## config.mk

```make
export PLATFORM = asap7
export DESIGN_NAME = cache_mem_arbiter
export DESIGN_NICKNAME = d
export VERILOG_FILES = /design/src/rtl/cache_mem_arbiter.sv
export SDC_FILE = /design/constraint.sdc
export NUM_CORES = 1
export LEC_CHECK = 0
export BUFFER_PORTS_ARGS = -buffer_cell BUFx2_ASAP7_75t_R
export CORE_MARGIN = 2
export CORE_UTILIZATION = 29
export CORNER = TC
export DETAILED_ROUTE_END_ITERATION = 6
export GPL_TIMING_DRIVEN = 0
export PLACE_DENSITY = 0.84
export SETUP_SLACK_MARGIN = 50.0
export SLEW_MARGIN = 20
export SYNTH_ARGS = -nofsm -noshare
export SYNTH_HDL_FRONTEND = slang
export SYNTH_SLANG_ARGS = --single-unit
```

## constraint.sdc

```tcl
# times in ps, capacitances in fF
create_clock -name CLK -period 260 [get_ports CLK]
set_input_delay 26 -clock CLK [delete_from_list [all_inputs] [get_ports CLK]]
set_output_delay 26 -clock CLK [all_outputs]
set_load 2 [all_outputs]
```

## src/rtl/cache_mem_arbiter.sv

```systemverilog
// Shares one single-ported RAM between icache (read-only) and dcache.
// Registered grant, dcache priority, bounded icache starvation, dlock keeps a two-word burst.
module cache_mem_arbiter #(
  parameter int unsigned STARVE_MAX = 4
) (
  input  logic        CLK,
  input  logic        nRST,
  // icache side
  input  logic        iREN,
  input  logic [31:0] iaddr,
  output logic [31:0] iload,
  output logic        iwait,
  // dcache side
  input  logic        dREN,
  input  logic        dWEN,
  input  logic        dlock,
  input  logic [31:0] daddr,
  input  logic [31:0] dstore,
  output logic [31:0] dload,
  output logic        dwait,
  // RAM side
  output logic        ramREN,
  output logic        ramWEN,
  output logic [31:0] ramaddr,
  output logic [31:0] ramstore,
  input  logic [31:0] ramload,
  input  logic        ram_ready
);

  localparam int unsigned SCNT_W = $clog2(STARVE_MAX + 1);
  localparam logic [SCNT_W-1:0] SCNT_MAX = SCNT_W'(STARVE_MAX);

  typedef enum logic [1:0] {
    IDLE = 2'd0,
    IGNT = 2'd1,
    DGNT = 2'd2
  } state_e;

  state_e            state_q, state_d;
  logic [SCNT_W-1:0] scnt_q, scnt_d;
  logic              d_req;

  assign d_req = dREN | dWEN;

  // NOTE: state flops use non-blocking assignments so every flop samples pre-edge values.
  always_ff @(posedge CLK or negedge nRST) begin
    if (!nRST) begin
      state_q <= IDLE;
      scnt_q  <= '0;
    end else begin
      state_q <= state_d;
      scnt_q  <= scnt_d;
    end
  end

  // RAM controls decode straight from the registered state, so an async reset
  // drops the enables immediately and abandons any partial transfer.
  always_comb begin
    // NOTE: every output gets a default first so no path through the case infers a latch.
    state_d  = state_q;
    scnt_d   = scnt_q;
    ramREN   = 1'b0;
    ramWEN   = 1'b0;
    ramaddr  = '0;
    ramstore = '0;
    iwait    = 1'b1;
    dwait    = 1'b1;

    unique case (state_q)
      IDLE: begin
        // Forced icache win is only evaluated here, so a locked burst is never split.
        if (iREN && (scnt_q == SCNT_MAX)) begin
          state_d = IGNT;
        end else if (d_req) begin
          state_d = DGNT;
        end else if (iREN) begin
          state_d = IGNT;
        end
      end

      IGNT: begin
        ramREN  = iREN;
        ramaddr = iaddr;
        if (ram_ready) begin
          iwait   = 1'b0;
          state_d = IDLE;
          scnt_d  = '0;
        end else if (!iREN) begin
          state_d = IDLE;
        end
      end

      DGNT: begin
        ramWEN   = dWEN;
        ramREN   = dREN & ~dWEN;
        ramaddr  = daddr;
        ramstore = dstore;
        if (ram_ready) begin
          dwait   = 1'b0;
          state_d = dlock ? DGNT : IDLE;
          if (!iREN) begin
            scnt_d = '0;
          end else if (scnt_q != SCNT_MAX) begin
            scnt_d = scnt_q + 1'b1;
          end
        end else if (!d_req) begin
          state_d = IDLE;
        end
      end

      default: state_d = IDLE;
    endcase
  end

  assign iload = ramload;
  assign dload = ramload;

endmodule

```

* Yosys cells after proc, flatten, opt, wreduce, memory -nomap -nowiden
Index checks and enable logic that the tools add are counted.
** Cells by class
- $add $sub $neg :: 1
- Reductions and logical operators :: 5
- Multiplexer cells :: 21
- Eq/ne operators :: 10
- Bitwise logic cells :: 3
** Operators by type and width (count)
- $pmux 32 s2 :: 1
- $mux 32 :: 1
- $mux 2 :: 8
- $mux 3 :: 4
- $ne 3x3->1 const B :: 4
- $pmux 2 s3 :: 1
- $pmux 3 s2 :: 1
- $mux 1 :: 4
- $ne 2x2->1 const B :: 2
- $ne 4x4->1 const B :: 1
- $reduce_and 4->1 :: 1
- $add 3x1->3 const B :: 1
- $eq 3x3->1 const B :: 1
- $reduce_and 3->1 :: 1
- $eq 2x1->1 const B :: 1
- $eq 2x2->1 const B :: 1
- $logic_not 2->1 :: 1
- $pmux 1 s2 :: 1
- $reduce_bool 2->1 :: 1
- $and 1x1->1 :: 1
- $logic_and 1x1->1 :: 1
- $not 1->1 :: 1
- $or 1x1->1 :: 1
** Storage, ports and cells
- Output and inout port bits :: 132
- Logic and storage cells :: 42
- Input bits :: 135
- Register bits :: 5

* Longest topological paths before layout
Gate-level depths: netlist of the first run.
- Depth after elaboration :: 5
- Depth in mapped cells :: 5
- Depth with buffers taken out :: 4

* Least setup slack after synthesis of the first run
Ideal clock, no wire load.
- Path type :: reg-to-reg
- Start point :: register state_q[1]
- End point :: register scnt_q[0]
- Required time :: 251.6 ps
- Library setup time :: 8.4 ps
- Slack :: 45.1 ps
- Arrival :: 206.5 ps
- Path buffers :: 1
- Cell stages (with the launch flop) :: 6
- Clock period less this slack :: 214.9 ps
- Path through :: DFFASRHQNx1 INVx4 OR3x1 BUFx6f OA211x2 AO21x2
** On the way
- Cells in the longest elaborated chain, start to end :: 3
- Elaborated cells between the ends (all ways) :: 8
- Those cells by class :: 5 x eq/ne; 1 x mux; 2 x reduce/logical
** Ends and longest elaborated chain
- start: declaration :: RTL line 39 : state_e state_q, state_d;
- start signal: assignment :: RTL line 51 : state_q <= state_d;
- $eq 2x2->1 / $eq 2x1->1 (equally long branches) :: RTL line 69 : unique case (state_q)
- $ne 3x3->1 (no source line) (tied with other cells)
- $reduce_and 4->1 (no source line)
- end signal: assignment :: RTL line 52 : scnt_q <= scnt_d;
- end: declaration :: RTL line 40 : logic [SCNT_W-1:0] scnt_q, scnt_d;
Parallel ways exist; a longest one is shown, timed or not.
A chain may end at the register's enable or synchronous reset.

* Final worst setup path of the first run
- Start point :: register state_q[0]
- End point :: output ramaddr[5]
** On the way
- Cells in the longest elaborated chain, start to end :: 2
- Elaborated cells between the ends (all ways) :: 3
- Those cells by class :: 2 x eq/ne; 1 x mux
** Ends and longest elaborated chain
- $eq 2x2->1 / $eq 2x1->1 (equally long branches) :: RTL line 69
- $pmux 32 s2 * :: RTL line 69
- end: declaration :: RTL line 24 : output logic [31:0] ramaddr,
Every way passes the cells marked *; elsewhere a longest branch is shown, timed or not.

==> results of run 1 <==
through the flow:
step / cells / TNS (ps) / utilization / area [um^2]
2_1_floorplan: 188 / 0 / - / 18.18
3_3_place_gp: 478 / 0 / 0.6272 / 36.87
3_5_place_dp: 478 / 0 / 0.6272 / 36.87
4_1_cts: 500 / 0 / 0.7071 / 41.57
5_1_grt: 502 / -182.1 / 0.7381 / 43.39
6_report: 502 / -21.48 / 0.7381 / 43.39
layout by cell type (no fill, tap or decap), types with 2 or more instances in the layout:
cell type	count
BUFx2	268
BUFx6f	52
AND3x1	36
AO22x2	27
BUFx3	12
INVx1	6
AO22x1	5
DFFASRHQNx1	5
TIEHIx1	5
AND2x4	3
OR3x1	3
OA211x2	3
AO32x1	2
NOR2x1	2
AO21x1	2
AO21x2	2
BUFx4f	2
kinds of logic after synthesis:
kind of cell | synth area share
other cells | 0.002431
compound gates | 0.3169
buf+inv | 0.3460
simple gates | 0.2204
xor+xnor | 0.008914
flops | 0.1053
what timing repair did:
| action | 4_1_cts | 5_1_grt |
|---|---|---|
| endpoints found under the hold margin | 5 | 0 |
| pin swaps | 2 | 20 |
| hold buffers | 2 | 0 |
| cloned | 6 | 2 |
| setup buffers | 10 | 0 |
| resized for setup | 100 | 57 |
| setup endpoints to repair | 71 | 72 |
layer usage:
| metal | track usage | wire length, um |
|---|---|---|
| M3 | 0.1828 | 546 |
| M7 | 0 | 0 |
| M5 | 0.07747 | 208 |
| M4 | 0.07857 | 245 |
| M2 | 0.1668 | 373 |
| M6 | 0 | 0 |
worst reg2reg max path, stage by stage (launching register included):
cell and delay (ps):
DFFASRHQNx1 75, BUFx6f 29, BUFx6f 18, OR3x1 28, BUFx3 21, BUFx6f 18, OA211x2 31, AO21x2 26
power groups by stage:
stage | Sequential [uW] | Clock [uW] | Combinational [uW]
2_1_floorplan | 40.0 | 0 | 252
3_3_place_gp | 40.9 | 0 | 430
3_5_place_dp | 41.4 | 0 | 432
4_1_cts | 39.9 | 26.1 | 564
5_1_grt | 40.4 | 27.9 | 653
6_report | 40.0 | 26.2 | 631
state kept, by name, summed over array words and instances (netlist names):
name	cells
state_q	2
scnt_q	3
worst min path at each step:
stage | start | endpoint | slack (ps)
finish | nRST | scnt_q[1]$_DFFE_PN0P_ | 12
global route | nRST | scnt_q[0]$_DFFE_PN0P_ | 13
CTS | nRST | scnt_q[1]$_DFFE_PN0P_ | 12
detailed placement | nRST | scnt_q[0]$_DFFE_PN0P_ | 23
global placement | nRST | scnt_q[1]$_DFFE_PN0P_ | 22
floorplan | nRST | scnt_q[0]$_DFFE_PN0P_ | 5
final cells by class:
type / instances / area, um^2
Clock buffer: 4 / 0.2916
Inverter: 8 / 0.4082
Multi-Input combinational cell: 93 / 10.57
Sequential cell: 5 / 1.895
Timing Repair Buffer: 252 / 21.58
Buffer: 79 / 6.794
Tap cell: 56 / 1.633
Fill cell: 319 / 15.40
Tie cell: 5 / 0.2187
==> flow_summary.toml, run 1 <==
[outcome]
status = "finished, violations left"
violations = "setup timing"

[floorplanning]
core_area_um2 = 58.79
start_util = 0.3061
row_count = 28
die-area_um2 = 141.0
die_y_um = 11.88
pin_count = 267
fp.dieW_um = 11.88

[layout]
synthToLayoutAreaGrowth_pct = 141.2
drive_gt1_frac = 0.8408
final_nets = 582
num_antenna_cells = 0

[setup_path]
critPathSlowestCell = "DFFASRHQNx1"
r2r_end = "scnt_q[0]$_DFFE_PN0P_"
r2r_slack_ps = 8
cp-start-kind = "flip-flop"
path_max_fanout = 7
path_class = "flip-flop to output port"
r2r_cells = 7
arrival_ps = 239
crit_family = "flip-flops"
critical_path_depth = 5
endpoint = "ramaddr[5]"
crit_chain = "BUFx6f > AND2x4 > BUFx6f > AO22x1 > BUFx3"
endpoint_kind = "output port"
worst-path-buf-inv = 3
cp_common_cell = "BUFx6f"
critPathMaxStageDelay_ps = 73
cp.required_ps = 234
critPathLaunch = "state_q[0]$_DFFE_PN0P_"
reg2reg_from = "state_q[1]$_DFFE_PN0P_"

[timing]
skew_ps = 2.117
hold_violations = 0
rsz0062_at_grt = "yes"
period_share = 1.020
whs_ps = 12.04
finalWorstSetupSlack_ps = -5.194
relSlewSlack = 0.8303
worst_pin_slew_ps = 54.31
setup_viol = 20
period_minus_slack_ps = 265.2
fmax_mhz = 3771
drv_slew = 0

[synth]
ys_top_cells_by_area = "BUFx2, AO22x1, AND3x1, DFFASRHQNx1, OA211x2"
yosysMostFrequentCell = "BUFx2"
syn-instance-count = 184
ys_warn_count = 1
synth_area_um2 = 17.99
ys_async_sr_fraction = 1.000
ys_seq_elements = 5
yosysTopAreaCell = "BUFx2"
netlist_top_cells_count = "BUFx2, AND3x1, AO22x1"
yosysUniqueCellTypes = 22
synth_ff_type = "DFFASRHQNx1"
synth_top_area_frac = 0.3160
ys_seq_area_frac = 0.1053
syn_avg_cell_area_um2 = 0.09778

[clock_network]
cts_buffers = 3
cts_tree = "built"
clk_pin_slew_ps = 14
clk_latency_ps = 37
htreeDepth = 1
cts_buffer_depth = 2
cts_root_buffer = "BUFx2"
clock-sinks = 5

[power]
internal-power_uw = 419.0
p_seq_frac = 0.057
max-vdd-ir-drop_v = 0.003679
power_density_nw_per_um2 = 16080
p_leak_uw = 0.04493
power.total_uw = 697.6
clkPwrFrac = 0.038
switching_share = 0.3993
switchingPower_uw = 278.6
p_comb_frac = 0.905

[detailed_routing]
drc_errors = 0
avgViaCountPerCell = 5.994
dr.pass1.iters = 2
ant_nets = 0
drtIter0Drc = 91
routed_wirelength_mm = 1.373
wl_per_cell_um = 2.735
vias = 3009

[global_route]
track_usage = 0.1014
grt_pass1_wl_mm = 1.739
gr-total-overflow = 0
grt_pass1_vias = 2793
grt_max_degree = 11

[placement]
place.port_buffers = 234
dp_hpwl_mm = 1.126
pre_cts_ws_ps = 13.04
gp_congestion = 0.5730

[run]
drv_cap = 0

[worst_hold_path]
hold_class = "primary input to async pin"
(Power assumes the default switching activity.)
==> inputs of run 2 (changes only) <==
--- a/config.mk
+++ b/config.mk
@@ -5,9 +5,10 @@
 export SDC_FILE = /design/constraint.sdc
 export NUM_CORES = 1
 export LEC_CHECK = 0
+export ABC_AREA = 1
 export BUFFER_PORTS_ARGS = -buffer_cell BUFx2_ASAP7_75t_R
 export CORE_MARGIN = 2
-export CORE_UTILIZATION = 29
+export CORE_UTILIZATION = 31
 export CORNER = TC
 export DETAILED_ROUTE_END_ITERATION = 6
 export GPL_TIMING_DRIVEN = 0
==> constraint.sdc (replaced) <==
# times in ps, capacitances in fF
create_clock -name CLK -period 280 [get_ports CLK]
set_input_delay 28 -clock CLK [delete_from_list [all_inputs] [get_ports CLK]]
set_output_delay 28 -clock CLK [all_outputs]
set_load 2 [all_outputs]
==> run 2 against run 1 <==
Against the previous run:
- the run now ends clean
- worst setup slack gained 33 ps
- sequential power decreased by 19%
- combinational power up 4.3%
- non-clock buffer count up 2
- critical endpoint is now ramaddr[21]
==> flow_summary.toml, run 2 <==
[setup_path]
critPathSlowestCell = "DFFASRHQNx1"
critPathMaxStageDelay_ps = 68
cp-start-kind = "flip-flop"
r2r_cells = 8
critPathLaunch = "state_q[0]$_DFFE_PN0P_"
reg2reg_from = "state_q[1]$_DFFE_PN0P_"
r2r_slack_ps = 37
endpoint_kind = "output port"
r2r_end = "scnt_q[0]$_DFFE_PN0P_"
cp.required_ps = 252
arrival_ps = 225
crit_chain = "BUFx6f > NOR2x2 > BUFx6f > AO22x2 > BUFx2"
path_class = "flip-flop to output port"
path_max_fanout = 10
endpoint = "ramaddr[21]"
cp_common_cell = "BUFx6f"

[timing]
rsz0062_at_grt = "yes"
worst_pin_slew_ps = 48.88
skew_ps = 1.725
whs_ps = 15.47
setup_viol = 0
fmax_mhz = 3957
finalWorstSetupSlack_ps = 27.31
setup_tns_ps = 0
relSlewSlack = 0.8473
period_share = 0.9025
drv_slew = 0
hold_violations = 0
period_minus_slack_ps = 252.7

[layout]
top_regs = "scnt_q x3, state_q x2"
final_nets = 606
regMostFlops = "scnt_q"
num_antenna_cells = 0
final_common_cell = "BUFx2"
drive_gt1_frac = 0.8191
largest_reg_flops = 3
finalNonFillerCells = 528
synthToLayoutAreaGrowth_pct = 118.1
final_cell_mix = "BUFx2, BUFx3, BUFx6f, AND3x1, AO22x2"

[synth]
synthAdderAreaFrac = 0
ys_async_sr_fraction = 1.000
synth_area_um2 = 20.66
ys_warn_count = 1
yosysMostFrequentCell = "BUFx2"
synth-simple-area-share = 0.3126
synth-compound-area-share = 0.2851
netlist_top_cells_count = "BUFx2, AND3x1, AO22x2"
ys_seq_area_frac = 0.09174
yosysTopAreaCell = "BUFx2"
synth_ff_type = "DFFASRHQNx1"
synth_top_area_frac = 0.2576
ys_top_cells_by_area = "BUFx2, AO22x2, AND3x1, DFFASRHQNx1, NAND2x1"
ys_seq_elements = 5
synth_xor_area_frac = 0
syn-instance-count = 206
yosysUniqueCellTypes = 22
synth_comb_area_leader = "simple AND/OR/NAND/NOR gates"
syn_avg_cell_area_um2 = 0.1003

[power]
p_seq_frac = 0.046
internal-power_uw = 411.7
max-vdd-ir-drop_v = 0.003320
switchingPower_uw = 301.5
power_density_nw_per_um2 = 15830
switching_share = 0.4227
clkPwrFrac = 0.032
p_leak_uw = 0.04473
p_comb_frac = 0.922

[clock_network]
clk_latency_ps = 36
clock-sinks = 5
cts_tree = "built"
clk_pin_slew_ps = 12
htreeDepth = 1
cts_buffers = 3
cts_buffer_depth = 2
cts_root_buffer = "BUFx2"

[floorplanning]
die-area_um2 = 147.9
row_count = 29
die_y_um = 12.16
fp.dieW_um = 12.16
pin_count = 267
start_util = 0.3257
core_area_um2 = 63.42

[outcome]
status = "completed"

[global_route]
grt_max_degree = 11
track_usage = 0.09504
gr-total-overflow = 0
grt_pass1_wl_mm = 1.768
grt_pass1_vias = 2888

[detailed_routing]
wl_per_cell_um = 2.460
ant_nets = 0
vias = 3077
dr.pass1.iters = 2
drc_errors = 0
routed_wirelength_mm = 1.299
drtIter0Drc = 22
avgViaCountPerCell = 5.828

[placement]
dp_hpwl_mm = 1.153
pre_cts_ws_ps = 17.70
place_inst = 501
gp_congestion = 0.5436
place.port_buffers = 233

[worst_hold_path]
hold_class = "primary input to async pin"

[run]
drv_cap = 0
-- run 2: cell types whose count changed in the layout (fill, tap and decap cells not counted), sizes merged, moves of 2 or more --
| cell | delta |
|---|---|
| AND3 | -2 |
| AO21 | -3 |
| AOI21 | +4 |
| BUF | +2 |
| INV | +4 |
| NAND2 | +16 |
| NAND3 | +2 |
| NOR2 | +8 |
| NOR3 | +2 |
| OA211 | -3 |
| OAI21 | +4 |
| OR3 | -3 |
-- run 2: power groups by stage --
stage	combinational, uW	sequential [uW]	clock [uW]
after floorplan	305	34.6	0
after global placement	480	35.0	0
after detailed placement	483	35.8	0
after CTS	584	32.6	23.5
after global routing	683	33.2	24.5
final	658	32.5	23.1
-- run 2: critical path: cells and delay by family (launching register included) --
family,cells,cell delay (ps)
buffers and inverters,3,74
flip-flops,1,68
AND/OR/NAND/NOR,1,18
AO/OA/AOI/OAI,1,27
-- run 2: per-layer routing --
metal  wire, um  GRT usage  up-vias
M7            0          0        -
M5          188    0.07180        0
M4          230    0.07902      154
M3          531     0.1764      329
M1            -          -     1167
M2          349     0.1467     1427
M6            0          0        0
-- run 2: what timing repair did --
item                       in CTS  in global routing
setup endpoints to repair      70                 71
resized for setup              51                 55
hold buffers                    3                  0
cloned                          0                  6
pin swaps                       4                 19
hold endpoints to repair        5                  0
setup buffers                  14                  0
-- run 2: logic make-up after synthesis --
logic type / after synthesis
AO/OA/AOI/OAI: 43
AND/OR/NAND/NOR: 67
flip-flops: 5
other: 1
buffers and inverters: 90
-- run 2: final cells by class --
class	instances	area [um^2]
clock buffer	4	0.2916
multi-input combinational	111	12.64
timing repair buffer	255	20.91
tap	58	1.691
fill	365	18.36
sequential	5	1.895
inverter	12	0.6269
buffer	78	6.794
tie	5	0.2187
-- run 2: how the worst min path moves through the flow --
stage | startpoint | to | slack (ps)
CTS | nRST | state_q[0]$_DFFE_PN0P_ | 14
floorplan | nRST | scnt_q[0]$_DFFE_PN0P_ | 7
global route | nRST | state_q[0]$_DFFE_PN0P_ | 14
finish | nRST | state_q[0]$_DFFE_PN0P_ | 15
detailed placement | nRST | scnt_q[0]$_DFFE_PN0P_ | 25
global placement | nRST | scnt_q[0]$_DFFE_PN0P_ | 24
-- run 2: per-stage QoR --
| step | cell area (um^2) | power [uW] | util |
|---|---|---|---|
| 2_1_floorplan | 20.89 | 339.9 | - |
| 3_3_place_gp | 39.57 | 514.6 | 0.6239 |
| 6_report | 45.07 | 713.3 | 0.7106 |
| 3_5_place_dp | 39.57 | 519.2 | 0.6239 |
| 4_1_cts | 42.85 | 639.7 | 0.6756 |
| 5_1_grt | 45.07 | 740.3 | 0.7106 |
==> inputs of run 3 (changes only) <==
--- a/config.mk
+++ b/config.mk
@@ -7,6 +7,7 @@
 export LEC_CHECK = 0
 export ABC_AREA = 1
 export BUFFER_PORTS_ARGS = -buffer_cell BUFx2_ASAP7_75t_R
+export CORE_ASPECT_RATIO = 1.75
 export CORE_MARGIN = 2
 export CORE_UTILIZATION = 31
 export CORNER = TC
==> run 3 against run 2 <==
Against the previous run:
- total power up 8.9%
- largest cell class unchanged
- clock skew down 0.098 ps
- final area up 5.6%
- combinational power up 9.9%
==> flow_summary.toml, run 3 (synthesis gave the netlist of run 2 again) <==
[clock_network]
cts_buffers = 3
clk_pin_slew_ps = 12
cts_buffer_depth = 2
htreeDepth = 1
clock-sinks = 5
cts_root_buffer = "BUFx2"
clk_latency_ps = 36
cts_tree = "built"

[timing]
hold_violations = 0
setup_viol = 0
setup_tns_ps = 0
fmax_mhz = 3851
relSlewSlack = 0.8594
period_share = 0.9274
period_minus_slack_ps = 259.7
skew_ps = 1.627
drv_slew = 0
rsz0062_at_grt = "yes"
worst_pin_slew_ps = 45.00
finalWorstSetupSlack_ps = 20.33

[global_route]
gr-total-overflow = 0
track_usage = 0.09810
grt_pass1_wl_mm = 1.816
grt_max_degree = 11
grt_pass1_vias = 3113

[setup_path]
cp_common_cell = "BUFx6f"
crit_chain = "BUFx3 > INVx5 > NOR2x2 > BUFx6f > AO22x2 > BUFx6f"
crit_family = "buffers and inverters"
cp.required_ps = 252
critical_path_depth = 6
endpoint_kind = "output port"
worst-path-buf-inv = 4
arrival_ps = 232
cp-start-kind = "flip-flop"
critPathMaxStageDelay_ps = 61
path_class = "flip-flop to output port"
path_max_fanout = 5
r2r_cells = 8
r2r_slack_ps = 38
critPathSlowestCell = "DFFASRHQNx1"

[detailed_routing]
vias = 3076
drc_errors = 0
ant_nets = 0
dr.pass1.iters = 3
routed_wirelength_mm = 1.342
avgViaCountPerCell = 5.562
wl_per_cell_um = 2.427
drtIter0Drc = 14

[placement]
gp_congestion = 0.5976
place_inst = 521
dp_hpwl_mm = 1.145
place_area_um2 = 40.15
place.port_buffers = 233
pre_cts_ws_ps = 17.49

[floorplanning]
pin_count = 267
die-area_um2 = 150.5
die_y_um = 14.80
row_count = 39
start_util = 0.3215
fp.dieW_um = 10.17
core_area_um2 = 64.25

[power]
power_density_nw_per_um2 = 16330
max-vdd-ir-drop_v = 0.003957
p_leak_uw = 0.04881
power.total_uw = 777.1

[layout]
ff_latch_area_um2 = 1.895
multi_input_area_um2 = 12.85
final_cell_mix = "BUFx2, BUFx6f, BUFx3"
final_area_um2 = 47.57
fillCellCount = 331
finalNonFillerCells = 553
num_antenna_cells = 0
final_common_cell = "BUFx2"
final_nets = 611
synthToLayoutAreaGrowth_pct = 130.3
largest_reg_flops = 3
top_regs = "scnt_q x3, state_q x2"
drive_gt1_frac = 0.8232
regMostFlops = "scnt_q"

[worst_hold_path]
hold_class = "primary input to async pin"

[run]
drv_cap = 0

[outcome]
status = "completed"
==> run 3: cell count changes in the layout (fill, tap and decap cells not counted) <==
cell and change:
INVx5 +1, NOR2x2 +1, INVx3 -1, NAND2x1 -1, BUFx3 +1, BUFx2 -16, NAND2x2 +1, BUFx6f +19
==> run 3: where the power goes <==
group          internal (uW)  switching (uW)
Clock                   14.3            8.49
Combinational            417             305
Sequential              25.9            5.55
==> run 3: metrics by stage <==
stage / utilization / hold slack [ps]
after CTS: 0.7257 / 0.4044
after global routing: 0.7404 / 15.53
after global placement: 0.6249 / 24.21
after detailed placement: 0.6249 / 24.70
after floorplan: - / 6.837
final: 0.7404 / 15.87
==> run 3: path summary, 6_finish.rpt <==
check,start,endpoint
min in group CLK,ram_ready,state_q[0]$_DFFE_PN0P_
hold / removal,nRST,state_q[0]$_DFFE_PN0P_
hold reg to reg,scnt_q[1]$_DFFE_PN0P_,scnt_q[1]$_DFFE_PN0P_
setup reg to reg,state_q[0]$_DFFE_PN0P_,scnt_q[0]$_DFFE_PN0P_
setup / recovery,state_q[1]$_DFFE_PN0P_,ramaddr[18]
max in group asynchronous,nRST,scnt_q[0]$_DFFE_PN0P_
==> run 3: final cells by class <==
class	count	area share
timing repair buffer	259	0.4762
multi-input combinational	112	0.2700
buffer	78	0.1416
tap	78	0.04781
sequential	5	0.03984
inverter	12	0.01379
clock buffer	4	0.006129
tie	5	0.004597
==> run 3: worst reg2reg max path: stages (launching register included) <==
cell and delay, ps:
DFFASRHQNx1 71, INVx3 23, NOR2x2 26, BUFx6f 26, NAND2x2 15, INVx2 9, AOI21x1 22, NAND2x1 19
NAND2x2 12
==> run 3: routing by layer <==
| layer | vias to the layer above | GRT usage | wire length, um |
|---|---|---|---|
| M6 | 0 | 0 | 0 |
| M2 | 1425 | 0.1525 | 356 |
| M5 | 0 | 0.05333 | 157 |
| M7 | - | 0 | 0 |
| M1 | 1178 | - | - |
| M3 | 348 | 0.1818 | 525 |
| M4 | 125 | 0.1021 | 302 |
==> run 3: timing repair <==
item	in CTS	in global routing
cloned	10	1
hold endpoints to repair	5	5
pin swaps	33	11
setup endpoints to repair	70	73
setup buffers	14	1
gates resized for setup	133	23
hold buffers	1	1
